File: config.mk
export PLATFORM = ihp-sg13g2
export DESIGN_NAME = fetch_unit
export DESIGN_NICKNAME = d
export VERILOG_FILES = /design/src/rtl/fetch_pkg.sv /design/src/rtl/fetch_fifo.sv /design/src/rtl/fetch_unit.sv
export SDC_FILE = /design/constraint.sdc
export NUM_CORES = 1
export LEC_CHECK = 0
export ABC_AREA = 0
export BUFFER_PORTS_ARGS = -buffer_cell sg13g2_buf_2
export CAP_MARGIN = 10
export CORE_AREA = 18 18 299 302
export DETAILED_ROUTE_END_ITERATION = 10
export DIE_AREA = 0 0 317 320
export PLACE_DENSITY_LB_ADDON = 0.25
export SYNTH_ARGS = -nofsm -noshare
export SYNTH_HDL_FRONTEND = slang
export SYNTH_HIERARCHICAL = 1
export SYNTH_SLANG_ARGS = --single-unit
File: constraint.sdc
create_clock -name clk -period 2.4 [get_ports clk]
set_input_delay 0.24 -clock clk [delete_from_list [all_inputs] [get_ports clk]]
set_output_delay 0.24 -clock clk [all_outputs]
set_load 0.005 [all_outputs]
File: src/rtl/fetch_pkg.sv
// Shared types and helpers for the instruction-fetch front end: entry record,
// default widths, PC step and the alignment mask used on redirect targets.
package fetch_pkg;

    localparam int unsigned FETCH_PC_W    = 64;
    localparam int unsigned FETCH_INSTR_W = 32;
    localparam int unsigned PC_STEP       = FETCH_INSTR_W / 8;
    localparam int unsigned FETCH_MASK_W  = 128;

    typedef struct packed {
        logic [FETCH_PC_W-1:0]    pc;
        logic [FETCH_INSTR_W-1:0] instr;
    } fetch_entry_t;

    // Mask with the byte-offset bits of an instruction-aligned address cleared.
    function automatic logic [FETCH_MASK_W-1:0] align_mask(input int unsigned step_bytes);
        logic [FETCH_MASK_W-1:0] low_s;
        low_s = FETCH_MASK_W'(step_bytes) - FETCH_MASK_W'(1);
        return ~low_s;
    endfunction

endpackage

File: src/rtl/fetch_fifo.sv
// Synchronous FIFO of fetch entries with push, pop and flush; flush beats push.
// Pointers wrap modulo DEPTH and the occupancy counter separates full from empty.
module fetch_fifo
    import fetch_pkg::*;
#(
    parameter type         entry_t = fetch_entry_t,
    parameter int unsigned DEPTH   = 4
) (
    input  logic                     clk,
    input  logic                     reset,
    input  logic                     flush,
    input  logic                     push,
    input  entry_t                   push_data,
    input  logic                     pop,
    output entry_t                   head,
    output logic                     valid,
    output logic [$clog2(DEPTH):0]   count
);

    localparam int unsigned PTR_W = $clog2(DEPTH);
    localparam int unsigned CNT_W = PTR_W + 1;

    entry_t             mem_q [DEPTH];
    entry_t             mem_d [DEPTH];
    logic [PTR_W-1:0]   wr_ptr_q, wr_ptr_d;
    logic [PTR_W-1:0]   rd_ptr_q, rd_ptr_d;
    logic [CNT_W-1:0]   cnt_q, cnt_d;
    logic               pop_ok_s;
    logic               push_ok_s;

    // Next-state for storage, pointers and occupancy.
    always_comb begin
        mem_d     = mem_q;
        wr_ptr_d  = wr_ptr_q;
        rd_ptr_d  = rd_ptr_q;
        cnt_d     = cnt_q;
        pop_ok_s  = pop & (cnt_q != CNT_W'(0));
        push_ok_s = push & ((cnt_q < CNT_W'(DEPTH)) | pop_ok_s);
        if (flush) begin
            wr_ptr_d = PTR_W'(0);
            rd_ptr_d = PTR_W'(0);
            cnt_d    = CNT_W'(0);
        end else begin
            if (push_ok_s) begin
                mem_d[wr_ptr_q] = push_data;
                wr_ptr_d        = wr_ptr_q + PTR_W'(1);
            end else begin
                wr_ptr_d = wr_ptr_q;
            end
            if (pop_ok_s) begin
                rd_ptr_d = rd_ptr_q + PTR_W'(1);
            end else begin
                rd_ptr_d = rd_ptr_q;
            end
            case ({push_ok_s, pop_ok_s})
                2'b10:   cnt_d = cnt_q + CNT_W'(1);
                2'b01:   cnt_d = cnt_q - CNT_W'(1);
                default: cnt_d = cnt_q;
            endcase
        end
    end

    // Control state register.
    always_ff @(posedge clk) begin
        if (reset) begin
            wr_ptr_q <= PTR_W'(0);
            rd_ptr_q <= PTR_W'(0);
            cnt_q    <= CNT_W'(0);
        end else begin
            wr_ptr_q <= wr_ptr_d;
            rd_ptr_q <= rd_ptr_d;
            cnt_q    <= cnt_d;
        end
    end

    // Entry storage; contents are only meaningful below the occupancy count.
    always_ff @(posedge clk) begin
        mem_q <= mem_d;
    end

    assign head  = mem_q[rd_ptr_q];
    assign valid = (cnt_q != CNT_W'(0));
    assign count = cnt_q;

endmodule

File: src/rtl/fetch_unit.sv
// Instruction-fetch front end: PC register, push/redirect control and entry FIFO.
// Optional FETCH_MISALIGN_CHK_EN adds a sticky fetch_fault for misaligned redirects.
module fetch_unit
    import fetch_pkg::*;
#(
    parameter int unsigned     PC_W     = FETCH_PC_W,
    parameter int unsigned     INSTR_W  = FETCH_INSTR_W,
    parameter int unsigned     DEPTH    = 4,
    parameter logic [PC_W-1:0] RESET_PC = '0
) (
    input  logic                     clk,
    input  logic                     reset,
    input  logic                     fetch_en,
    input  logic                     redirect_valid,
    input  logic [PC_W-1:0]          redirect_target,
    output logic [PC_W-1:0]          imem_addr,
    input  logic [INSTR_W-1:0]       imem_rdata,
    output logic                     out_valid,
    input  logic                     out_ready,
    output logic [PC_W-1:0]          out_pc,
    output logic [INSTR_W-1:0]       out_instr,
`ifdef FETCH_MISALIGN_CHK_EN
    output logic                     fetch_fault,
`endif
    output logic [$clog2(DEPTH):0]   fifo_count
);

    localparam logic [PC_W-1:0] STEP = PC_W'(INSTR_W / 8);

    typedef struct packed {
        logic [PC_W-1:0]    pc;
        logic [INSTR_W-1:0] instr;
    } entry_t;

    logic [PC_W-1:0] pc_q, pc_d;
    logic [PC_W-1:0] pc_mask_s;
    logic            pop_s;
    logic            push_s;
    logic            has_room_s;
    logic            blocked_s;
    entry_t          push_data_s;
    entry_t          head_s;

`ifdef FETCH_MISALIGN_CHK_EN
    logic fault_q, fault_d;
    logic misalign_s;
`endif

    // PC update, push decision and fault tracking; redirect outranks fetch.
    always_comb begin
        pc_mask_s  = PC_W'(align_mask(INSTR_W / 8));
        pop_s      = out_valid & out_ready;
        has_room_s = (fifo_count < ($clog2(DEPTH) + 1)'(DEPTH)) | pop_s;
        push_s     = 1'b0;
        pc_d       = pc_q;
`ifdef FETCH_MISALIGN_CHK_EN
        fault_d    = fault_q;
        misalign_s = |(redirect_target & ~pc_mask_s);
        blocked_s  = fault_q;
`else
        blocked_s  = 1'b0;
`endif
        if (redirect_valid) begin
`ifdef FETCH_MISALIGN_CHK_EN
            if (misalign_s) begin
                fault_d = 1'b1;
                pc_d    = pc_q;
            end else begin
                pc_d = redirect_target;
            end
`else
            pc_d = redirect_target & pc_mask_s;
`endif
        end else if (fetch_en & has_room_s & ~blocked_s) begin
            push_s = 1'b1;
            pc_d   = pc_q + STEP;
        end else begin
            pc_d = pc_q;
        end
        push_data_s.pc    = pc_q;
        push_data_s.instr = imem_rdata;
    end

    // PC and fault flag registers.
    always_ff @(posedge clk) begin
        if (reset) begin
            pc_q <= RESET_PC;
`ifdef FETCH_MISALIGN_CHK_EN
            fault_q <= 1'b0;
`endif
        end else begin
            pc_q <= pc_d;
`ifdef FETCH_MISALIGN_CHK_EN
            fault_q <= fault_d;
`endif
        end
    end

    fetch_fifo #(
        .entry_t (entry_t),
        .DEPTH   (DEPTH)
    ) u_fifo (
        .clk       (clk),
        .reset     (reset),
        .flush     (redirect_valid),
        .push      (push_s),
        .push_data (push_data_s),
        .pop       (pop_s),
        .head      (head_s),
        .valid     (out_valid),
        .count     (fifo_count)
    );

    assign imem_addr = pc_q;
    assign out_pc    = head_s.pc;
    assign out_instr = head_s.instr;
`ifdef FETCH_MISALIGN_CHK_EN
    assign fetch_fault = fault_q;
`endif

endmodule

## Word-level counts from Yosys, hierarchy flattened

Index checks and enable logic that the tools add are counted.
W data, S select, Z words.

- Word-level logic and storage cells: 50
- Output and inout port bits: 164
- Bits in read-only memories: 0
- Bits in registers: 455
- Latch bits: 0
- Bits of input ports: 101
- Memories kept: 0
- Bits in writable memories: 0

- Reduce and logical (&&, ||, !) cells: 6
- Order comparisons: 4
- Shift operators: 0
- Equal/unequal tests: 2
- Divide/modulo/power cells: 0
- Add/subtract/negate cells: 5
- Bitwise gates (word level): 9
- Multiply operators: 0
- Multiplexer cells: 11

Operator list:

| operator | number |
|---|---|
| $bwmux W384 | 1 |
| $mux W96 | 3 |
| $bmux W96 S2 | 1 |
| $demux W96 S2 | 1 |
| $mux W64 | 2 |
| $add A64 B3 Y64 const B | 1 |
| $ge A3 B3 Y1 const B | 2 |
| $not A2 Y3 | 2 |
| $pmux W3 S2 | 1 |
| $add A2 B1 Y2 const B | 2 |
| $and A1 B1 Y1 | 4 |
| $reduce_bool A2 Y1 | 2 |
| $add A3 B1 Y3 const B | 1 |
| $lt A3 B1 Y1 const B | 1 |
| $lt A3 B3 Y1 const B | 1 |
| $reduce_bool A3 Y1 | 1 |
| $sub A3 B1 Y3 const B | 1 |
| $eq A2 B1 Y1 const B | 1 |
| $eq A2 B2 Y1 const B | 1 |
| $mux W1 | 2 |
| $or A1 B1 Y1 | 2 |
| $reduce_and A2 Y1 | 1 |
| $reduce_or A2 Y1 | 1 |
| $logic_and A1 B1 Y1 | 1 |
| $not A1 Y1 | 1 |

## Depth between registers and ports, before layout

Gate-level depths: netlist of run 1.

- Depth in word-level cells: 9
- Gate-level depth with buffers: 13
- Gate-level depth less buffers: 8

## Hierarchy

The synthesis of run 1 kept the hierarchy.

By module, submodules not included:

| module | area an instance (µm²) | cells each | instances | sequential area each (µm²) |
|---|---|---|---|---|
| fetch_fifo | 31,917.0 | 991 | 1 | 19,154.6 |
| fetch_unit | 7,014.5 | 463 | 1 | 3,037.3 |

## Least setup slack after synthesis of run 1

OpenSTA, ideal clock, no wires.

- Path type: reg-to-reg
- Start point: reg u_fifo.cnt_q[0] (netlist: u_fifo/count[0])
- End point: reg u_fifo/mem_q[152] (netlist bit)
- Period minus slack after synthesis: 1,836 ps
- Cell stages (with the launch flop): 14
- Setup time: 122 ps
- Data required time: 2,278 ps
- Path buffers: 6
- Setup slack: 564 ps
- Arrival: 1,714 ps
- Cell sequence: dfrbpq_1 > buf_1 > or3_1 > nand2_1 > a21oi_1 > buf_1 > and2_1 > buf_2 > nand3_1 > nor3_2 > buf_8 > buf_16 > buf_16 > mux2_1

- Cells in the longest elaborated chain, start to end: 8
- Elaborated cells on any way between the ends: 11
- Classes of those cells: order compare (1); mux (2); bitwise (6); reduce/logical (2)

Ends and longest elaborated chain:

| element | RTL line | text |
|---|---|---|
| start, declared | fetch_fifo.sv:27 | `logic [CNT_W-1:0] cnt_q, cnt_d;` |
| start signal, assigned | fetch_fifo.sv:72 | `cnt_q <= cnt_d;` |
| $reduce_bool A3 Y1 | fetch_fifo.sv:82 | `assign valid = (cnt_q != CNT_W'(0));` |
| via out_valid | fetch_unit.sv:18 | `output logic out_valid,` |
| $and A1 B1 Y1 | fetch_unit.sv:52 | `pop_s = out_valid & out_ready;` |
| $or A1 B1 Y1 | fetch_unit.sv:53 | `has_room_s = (fifo_count < ($clog2(DEPTH) + 1)'(DEPTH)) \| pop_s;` |
| $and A1 B1 Y1 | fetch_unit.sv:74 | `end else if (fetch_en & has_room_s & ~blocked_s) begin` |
| $mux W1 | fetch_unit.sv:74 |  |
| $mux W1 | fetch_unit.sv:63 | `if (redirect_valid) begin` |
| via push_s | fetch_unit.sv:38 | `logic push_s;` |
| $and A1 B1 Y1 | fetch_fifo.sv:38 | `push_ok_s = push & ((cnt_q < CNT_W'(DEPTH)) \| pop_ok_s);` |
| $reduce_and A2 Y1 (no line) | -- |  |
| end signal, assigned | fetch_fifo.sv:78 | `mem_q <= mem_d;` |
| end, declared | fetch_fifo.sv:23 | `entry_t mem_q [DEPTH];` |

The timed path passes the listed nets, and every way through them passes these cells.
A chain may end at the register's enable or synchronous reset.

## Final worst setup path of run 1

- Start point: reg u_fifo.cnt_q[2] (netlist: u_fifo/count[2])
- End point: reg u_fifo/mem_q[86] (netlist bit)

- Cells in the longest elaborated chain, start to end: 8
- Elaborated cells on any way between the ends: 11
- Classes of those cells: order compare (1); mux (2); bitwise (6); reduce/logical (2)

Ends and longest elaborated chain:

| element | RTL line | text |
|---|---|---|
| $reduce_bool A3 Y1 (*) | fetch_fifo.sv:82 |  |
| $and A1 B1 Y1 (*) | fetch_unit.sv:52 |  |
| via pop_s | fetch_unit.sv:37 | `logic pop_s;` |
| $or A1 B1 Y1 | fetch_unit.sv:53 |  |
| $and A1 B1 Y1 | fetch_unit.sv:74 |  |
| $mux W1 | fetch_unit.sv:74 |  |
| $mux W1 | fetch_unit.sv:63 |  |
| $and A1 B1 Y1 (*) | fetch_fifo.sv:38 |  |
| $reduce_and A2 Y1 (no line) (*) | -- |  |

The timed path passes the listed nets; every way through them passes the cells marked *.

==> results.cfg, run 1 <==
[worst_setup_path]
reg2reg_depth = 9
crit_chain = or3_1 -> nand2_1 -> inv_1 -> nand2b_2 -> nand4_1 -> or2_1 -> buf_1 -> buf_1 -> mux2_1
path_class = reg2reg
crit_path_max_incr_delay_ns = 0.26
r2r_end = u_fifo/mem_q[86]$_DFFE_PP_
required_ns = 2.59
critPathLaunchType = register
startpoint = u_fifo/count[2]$_SDFFE_PP0P_
arrival_ns = 2.28
crit_top_cell = buf_1
crit_path_end = u_fifo/mem_q[86]$_DFFE_PP_
cp_max_fo = 8
rrSetupSlack_ns = 0.31
slowest_stage = buf_1
endpoint_kind = register
rr_startpoint = u_fifo/count[2]$_SDFFE_PP0P_

[final_layout]
syn2layout_area_growth_pct = 22.9
fin_area_um2 = 47800
finalNetCount = 2429
drive_above_1_share_pct = 16.5
insertedDiodeCount = 0
final_core_util_pct = 61.0

[routing]
wirelength_metal2_um = 40200
drt_iter0_drc = 566
route.metal4.wl_um = 935
first_pass_iters = 4
dr_wl_metal3_um = 33900
drc = 0
avgViaCountPerCell = 5.73
detail_route.wl_per_cell_um = 32.1
top_layer = Metal5
vias = 13400
ant_nets = 0
finalWirelength_um = 75000

[sta]
rsz0062_at_grt = no
fin_tns_setup_ns = 0
fin_crit_ns = 2.09
maxSlewHeadroom_pct = 84.1
final.setup.worst_slack_ns = 0.314
period_share_pct = 86.9
maxSlewViolCount = 0
drv_fanout = 1
fin_hold_ws_ns = 0.106
finalHoldViolations = 0
setup_viol = 0
max_freq_ghz = 0.479
worst_pin_slew_ns = 0.399
fin_worst_skew_ns = 0.0112

[die]
start_util_pct = 49.7
die_h_um = 320
nWellTaps = 0
die-area_um2 = 101000
coreArea_um2 = 78400
rows = 74
fp.dieW_um = 317
io_pins = 265

[clock_network]
cts.clk_slew.worst_paths_ns = 0.02
htree_levels = 4
holdBufCountCts = 0
cts_buffer_depth = 3
clock_latency_ns = 0.32
cts.sinks = 453
cts_tree = done
cts_buffers = 74
cts_root_buffer = buf_16

[logic_synthesis]
syn_inst = 1454
ys_top_cells_by_area = dfrbpq_1 57%, mux2_1 18%, mux4_1 9.4%, buf_16 2.3%, buf_8 1.2%
syn_area_per_cell_um2 = 26.8
syn_area_um2 = 38900
ys_seq_area_share_pct = 57.0
ys_ff_latch = 453
yosysTopAreaCell = dfrbpq_1
ys_warn_count = 4
synth.distinct_cells = 36
synth.top_cell.area_share_pct = 57.0

[power]
vdd_drop_max_mv = 4.35
p_leak_nw = 2260
p_per_area_nw_per_um2 = 413

[place]
place_ws_ns = 0.181
dp_hpwl_um = 57600
gp_congestion = 0.543
placed_area_um2 = 44100
io_buffers = 260

[worst_hold_path]
hp-class = in2reg

[status]
violations = fanout limit
outcome = complete, but fails checks

[grt]
grt_overflow = 0
grt_pass1_vias = 14800
grtUsageTotal_pct = 9.57
grt_pass1_wl_um = 113000
grt_max_degree = 17
antenna_found_initial = 0

[flow_run]
cap_violations = 0
flip-flops by register name, summed over array words and instances (netlist names):
register and flops:
u_fifo/wr_ptr_q 2, imem_addr 62, u_fifo/count 3, u_fifo/mem_q 384
u_fifo/rd_ptr_q 2
cell usage after synthesis:
master and number:
dfrbpq_1 453, mux2_1 390, mux4_1 96, nand2_1 51
a21oi_1 50, buf_1 42, o21ai_1 39, nor2_1 35
xnor2_1 30, nand4_1 28, nand3_1 27, nor3_1 23
xor2_1 22, buf_16 20, buf_8 20, inv_1 19
and2_1 17, nor4_1 15, buf_2 14, buf_4 11
and4_1 9, nand2b_1 6, or3_1 6, nor2b_1 5
a21o_1 4, nor4_2 4, and3_1 3, and4_2 3
a22oi_1 2, nor3_2 2, or2_1 2, tiehi 2
a221oi_1 1, dlygate4sd1_1 1, nand2b_2 1, tielo 1
layout make-up:
cell class                 count  area [µm²]
inverter                      19         103
sequential                   453       22200
clock buffer                  82        3700
timing repair buffer         446        3860
fill                        3665       30600
tie                          463        3360
multi-input combinational    871       14600
cells in the final DEF, fill, tap and decap left out, types with 39 or more instances in the layout:
cell type  netlist  routed
o21ai_1         39      39
buf_16          20      81
dfrbpq_1       453     453
mux4_1          96      96
nand2_1         51      51
buf_1           42     153
buf_2           14     285
mux2_1         390     390
a21oi_1         50      49
tiehi            2     453
metrics by stage:
| step | power (W) | instances |
|---|---|---|
| detailed placement | 0.0126 | 2251 |
| floorplan | 0.0120 | 1914 |
| CTS | 0.0198 | 2333 |
| finish | 0.0197 | 2334 |
| global placement | 0.0125 | 2251 |
| global route | 0.0203 | 2334 |
cells by family after synthesis:
kind of cell	synth area share, %
other	0.0559
xor gates and xnor gates	1.94
and+or+nand+nor	5.77
buffers and inverters	5.36
DFF	57.0
muxes	27.6
AOI/OAI and AO/OA	2.30
critical path, delay by kind of cell, from the launching register on:
kind / cells / cell delay, ns
buf+inv: 3 / 0.64
flops: 1 / 0.23
mux: 1 / 0.19
simple gates: 5 / 0.89
worst min-delay path by stage:
stage / end / slack [ns] / startpoint / depth (start not counted)
2_1_floorplan: u_fifo/mem_q[247]$_DFFE_PP_ / 0.30 / u_fifo/mem_q[247]$_DFFE_PP_ / 1
3_3_place_gp: u_fifo/mem_q[302]$_DFFE_PP_ / 0.31 / u_fifo/mem_q[302]$_DFFE_PP_ / 1
3_5_place_dp: u_fifo/mem_q[337]$_DFFE_PP_ / 0.31 / u_fifo/mem_q[337]$_DFFE_PP_ / 1
4_1_cts: imem_addr[6]$_SDFFE_PP0P_ / 0.05 / redirect_target[6] / 3
5_1_grt: imem_addr[6]$_SDFFE_PP0P_ / 0.05 / redirect_target[6] / 3
6_report: imem_addr[56]$_SDFFE_PP0P_ / 0.11 / redirect_target[56] / 3
metal layers:
layer | global-route usage (%) | vias up
Metal2 | 23.5 | 6103
Metal1 | - | 7111
Metal3 | 15.5 | 153
Metal4 | 0.0380 | 2
Metal5 | 0 | -
what timing repair did:
action,CTS,global route
gates resized for setup,0,1
setup endpoints to repair,0,65
setup buffers,0,1
power breakdown:
group,switching [W],internal (W),total [W]
sequential,0.000237,0.0110,0.0112
clock,0.00234,0.00493,0.00727
combinational,0.000527,0.000740,0.00127
No activity file was read; power rests on OpenSTA's default activity.
==> run 2: changes to the inputs <==
REMOVE_ABC_BUFFERS = 1   (was default)
==> results.cfg, run 2 (synthesized netlist as in run 1, its figures left out) <==
[sta]
maxSlewHeadroom_pct = 79.0
finalHoldViolations = 0
worst_pin_slew_ns = 0.527
fin_tns_setup_ns = 0
maxSlewViolCount = 0
fin_worst_skew_ns = 0.00735
fin_crit_ns = 2.16
setup_viol = 0
max_freq_ghz = 0.464
final.setup.worst_slack_ns = 0.245
rsz0062_at_grt = no
drv_fanout = 1
period_share_pct = 89.8

[power]
intPower_w = 0.0166
p_per_area_nw_per_um2 = 412
vdd_drop_max_mv = 6.64
p_sw_w = 0.00311
clock_power_share_pct = 36.8
swShare_pct = 15.7
pwr-share-comb_pct = 6.4
p_leak_nw = 2240
seqPwrFrac_pct = 56.8

[clock_network]
cts_buffers = 74
ctsResizeCount = 0
cts_setup_buffers = 0
cts.sinks = 453
htree_levels = 4
cts.clk_slew.worst_paths_ns = 0.03
holdBufCountCts = 0
cts_tree = done
cts_root_buffer = buf_16
clock_latency_ns = 0.32
cts_buffer_depth = 3

[grt]
grt_overflow = 0
grt_pass1_wl_um = 113000
grt_pass1_vias = 14700
antenna_found_initial = 0
grt_max_degree = 17
grtUsageTotal_pct = 9.61

[worst_setup_path]
cp_max_fo = 8
endpoint_kind = register
path_class = reg2reg
critPathLaunchType = register
arrival_ns = 2.35
required_ns = 2.60

[routing]
avgViaCountPerCell = 5.71
ant_nets = 0
first_pass_iters = 5
finalWirelength_um = 75700
drt_iter0_drc = 516
detail_route.wl_per_cell_um = 32.4
vias = 13300
drc = 0

[status]
outcome = complete, but fails checks
violations = fanout limit

[die]
coreArea_um2 = 78400
die_h_um = 320
nWellTaps = 0
io_pins = 265
die-area_um2 = 101000
rows = 74
start_util_pct = 49.7
fp.dieW_um = 317

[final_layout]
fin_area_um2 = 47900
insertedDiodeCount = 0
mostFrequentLayoutCells = 453 x dfrbpq_1, 453 x tiehi, 390 x mux2_1
regMostFlops = u_fifo/mem_q
syn2layout_area_growth_pct = 23.0
finalNetCount = 2432
fill_cells = 3740
multi_input_area_um2 = 14600
drive_above_1_share_pct = 17.1
fin_cells = 2337
ff_latch_area_um2 = 22200
largest_register_ffs = 384

[worst_hold_path]
hp-class = in2reg

[place]
place_ws_ns = 0.247
dp_cells = 2255
gp_congestion = 0.545
placed_area_um2 = 44200
dp_hpwl_um = 58500
io_buffers = 260

[flow_run]
cap_violations = 0
-- run 2: cell count changes in the layout (fill, tap and decap cells not counted) --
cell / delta
a21oi_1: +1
a21oi_2: -1
buf_1: -11
buf_2: +13
buf_8: +1
-- run 2: through the flow --
stage                     hold slack, ns  power, W  utilization, %
after floorplan                    0.293    0.0120               -
after global placement             0.308    0.0125            56.4
after detailed placement           0.309    0.0126            56.4
after CTS                         0.0567    0.0198            61.1
after global routing              0.0631    0.0203            61.1
final                             0.0980    0.0197            61.1
-- run 2: final cells by class --
| class | instances | area share (%) |
|---|---|---|
| sequential | 453 | 46.3 |
| multi-input combinational | 871 | 30.5 |
| timing repair buffer | 449 | 8.18 |
| clock buffer | 82 | 7.72 |
| tie | 463 | 7.01 |
| inverter | 19 | 0.216 |
-- run 2: routing by layer --
metal   share of wire, %  routed length, µm  up-vias  global-route usage, %
Metal4               1.2                918        0                0.00843
Metal5                 0                  0        -                      0
Metal3                46              34600      153                   15.9
Metal2                53              40200     6088                   23.3
Metal1                 -                  -     7103                      -
-- run 2: worst paths after layout --
kind / startpoint / endpoint / slack [ns] / depth (start not counted)
setup / recovery: u_fifo/count[2]$_SDFFE_PP0P_ / u_fifo/mem_q[372]$_DFFE_PP_ / 0.24 / 9
hold / removal: redirect_target[12] / imem_addr[12]$_SDFFE_PP0P_ / 0.1 / 3
setup reg to reg: u_fifo/count[2]$_SDFFE_PP0P_ / u_fifo/mem_q[372]$_DFFE_PP_ / 0.24 / 9
hold reg to reg: u_fifo/mem_q[19]$_DFFE_PP_ / u_fifo/mem_q[19]$_DFFE_PP_ / 0.31 / 1
-- run 2: power groups by stage --
stage / logic [W] / registers, W / clock network (W)
final: 0.00127 / 0.0112 / 0.00727
after global routing: 0.00140 / 0.0113 / 0.00760
after CTS: 0.00129 / 0.0112 / 0.00732
after detailed placement: 0.00127 / 0.0113 / 0
after global placement: 0.00126 / 0.0113 / 0
after floorplan: 0.000755 / 0.0112 / 0
-- run 2: critical path, cell delays in order, from the launching register on --
cell and delay [ns]:
dfrbpq_1 0.23, or3_1 0.15, nand2_1 0.11, a21oi_1 0.25, and2_1 0.18, nand3_1 0.17, nor3_2 0.29, buf_2 0.25
buf_2 0.21, mux2_1 0.20
==> run 3: changes to the inputs <==
CORE_AREA = 20 20 301 304   (was 18 18 299 302)
DIE_AREA = 0 0 321 324   (was 0 0 317 320)
clock period = 2 ns   (was 2.4 ns; I/O delays follow)
==> results.cfg, run 3 (synthesized netlist as in run 1, its figures left out) <==
[routing]
detail_route.wl_per_cell_um = 32.8
avgViaCountPerCell = 5.72
wirelength_metal2_um = 41400
drt_iter0_drc = 550
first_pass_iters = 4
ant_nets = 0
route.metal4.wl_um = 654
drc = 0
finalWirelength_um = 77600
vias = 13500
dr_wl_metal3_um = 35500

[sta]
max_freq_ghz = 0.551
fin_crit_ns = 1.82
fin_worst_skew_ns = 0.00756
maxSlewHeadroom_pct = 84.7
fin_hold_ws_ns = 0.0648
setup_viol = 0
drv_fanout = 1
worst_pin_slew_ns = 0.382
finalHoldViolations = 0
rsz0062_at_grt = no
maxSlewViolCount = 0
final.setup.worst_slack_ns = 0.184
period_share_pct = 90.8

[final_layout]
mostFrequentLayoutCells = 453 x tiehi, 452 x dfrbpq_1, 390 x mux2_1
syn2layout_area_growth_pct = 24.0
insertedDiodeCount = 0
largest_register_ffs = 384
final_common_cell = tiehi
finalNetCount = 2463
fin_area_um2 = 48300
fill_cells = 3720
fin_cells = 2368
drive_above_1_share_pct = 17.9
regMostFlops = u_fifo/mem_q

[power]
vdd_drop_max_mv = 8.94
p_per_area_nw_per_um2 = 492
power_w = 0.0237
pwr-share-comb_pct = 6.6
intPower_w = 0.0200
swShare_pct = 15.8
clock_power_share_pct = 36.7
p_sw_w = 0.00376
p_leak_nw = 2240
seqPwrFrac_pct = 56.6

[clock_network]
clock_latency_ns = 0.32
cts.sinks = 453
cts_buffers = 74
holdBufCountCts = 0
htree_levels = 4
cts_root_buffer = buf_16
cts.clk_slew.worst_paths_ns = 0.02
cts_buffer_depth = 3
cts_tree = done

[worst_setup_path]
crit_path_max_incr_delay_ns = 0.24
arrival_ns = 2.01
required_ns = 2.20
crit_chain = or3_1 -> nand2_2 -> a21oi_1 -> and2_1 -> nand3_1 -> nor3_2 -> buf_2 -> buf_2 -> mux2_1
critPathLaunchType = register
cp_max_fo = 8
slowest_stage = buf_2
crit_top_cell = buf_2
path_class = reg2reg
rrSetupSlack_ns = 0.18
endpoint_kind = register

[die]
fp.dieW_um = 321
rows = 74
die_h_um = 324
die-area_um2 = 104000
io_pins = 265
start_util_pct = 49.6
nWellTaps = 0
coreArea_um2 = 78500

[status]
outcome = complete, but fails checks
violations = fanout limit

[place]
dp_cells = 2274
gp_congestion = 0.546
place_ws_ns = -0.0590
dp_hpwl_um = 59600
io_buffers = 260
placed_area_um2 = 44500

[grt]
grtUsageTotal_pct = 9.63
antenna_found_initial = 0
grt_pass1_wl_um = 116000
grt_overflow = 0
grt_max_degree = 17
grt_pass1_vias = 15000

[flow_run]
cap_violations = 0

[worst_hold_path]
hp-class = in2reg
run 3: routing by layer:
layer | up-vias | part of all wire, % | global-route usage [%]
Metal2 | 6261 | 53 | 23.2
Metal3 | 125 | 46 | 15.9
Metal1 | 7163 | - | -
Metal4 | 0 | 0.84 | 0.0973
Metal5 | - | 0 | 0
run 3: per-stage QoR:
step	TNS (ns)	utilization, %
2_1_floorplan	-982.68	-
3_3_place_gp	0	56.6
3_5_place_dp	-0.418	56.6
4_1_cts	0	61.3
5_1_grt	0	61.5
6_report	0	61.5
run 3: path summary, 6_finish.rpt:
kind              cells past startpoint                     endpoint                          from
setup / recovery                      9  u_fifo/mem_q[107]$_DFFE_PP_  u_fifo/count[1]$_SDFFE_PP0P_
hold / removal                        3   imem_addr[16]$_SDFFE_PP0P_           redirect_target[16]
setup reg to reg                      9  u_fifo/mem_q[107]$_DFFE_PP_  u_fifo/count[1]$_SDFFE_PP0P_
hold reg to reg                       1  u_fifo/mem_q[276]$_DFFE_PP_   u_fifo/mem_q[276]$_DFFE_PP_
run 3: layout make-up:
cell class                      count  area [µm²]  share of cell area (%)
Sequential cell                   453       22200                    46.0
Clock buffer                       82        3700                    7.66
Multi-Input combinational cell    871       14600                    30.3
Tie cell                          463        3360                    6.96
Inverter                           19         103                   0.214
Timing Repair Buffer              480        4270                    8.86
run 3: power by group through the flow:
stage	clock (W)	sequential, W	combinational (W)
after CTS	0.00881	0.0134	0.00159
after floorplan	0	0.0135	0.000906
after global placement	0	0.0135	0.00155
after detailed placement	0	0.0135	0.00157
after global routing	0.00912	0.0135	0.00173
final	0.00872	0.0134	0.00158
run 3: critical path, delay by kind of cell, from the launching register on:
family	cells	cell delay, ns
compound gates	1	0.12
buf+inv	2	0.44
flops	1	0.23
mux	1	0.19
simple gates	5	0.72
run 3: what timing repair did:
action	CTS	global route
endpoints found under the setup margin	8	301
setup buffers	0	12
pin swaps	0	6
gates resized for setup	1	5
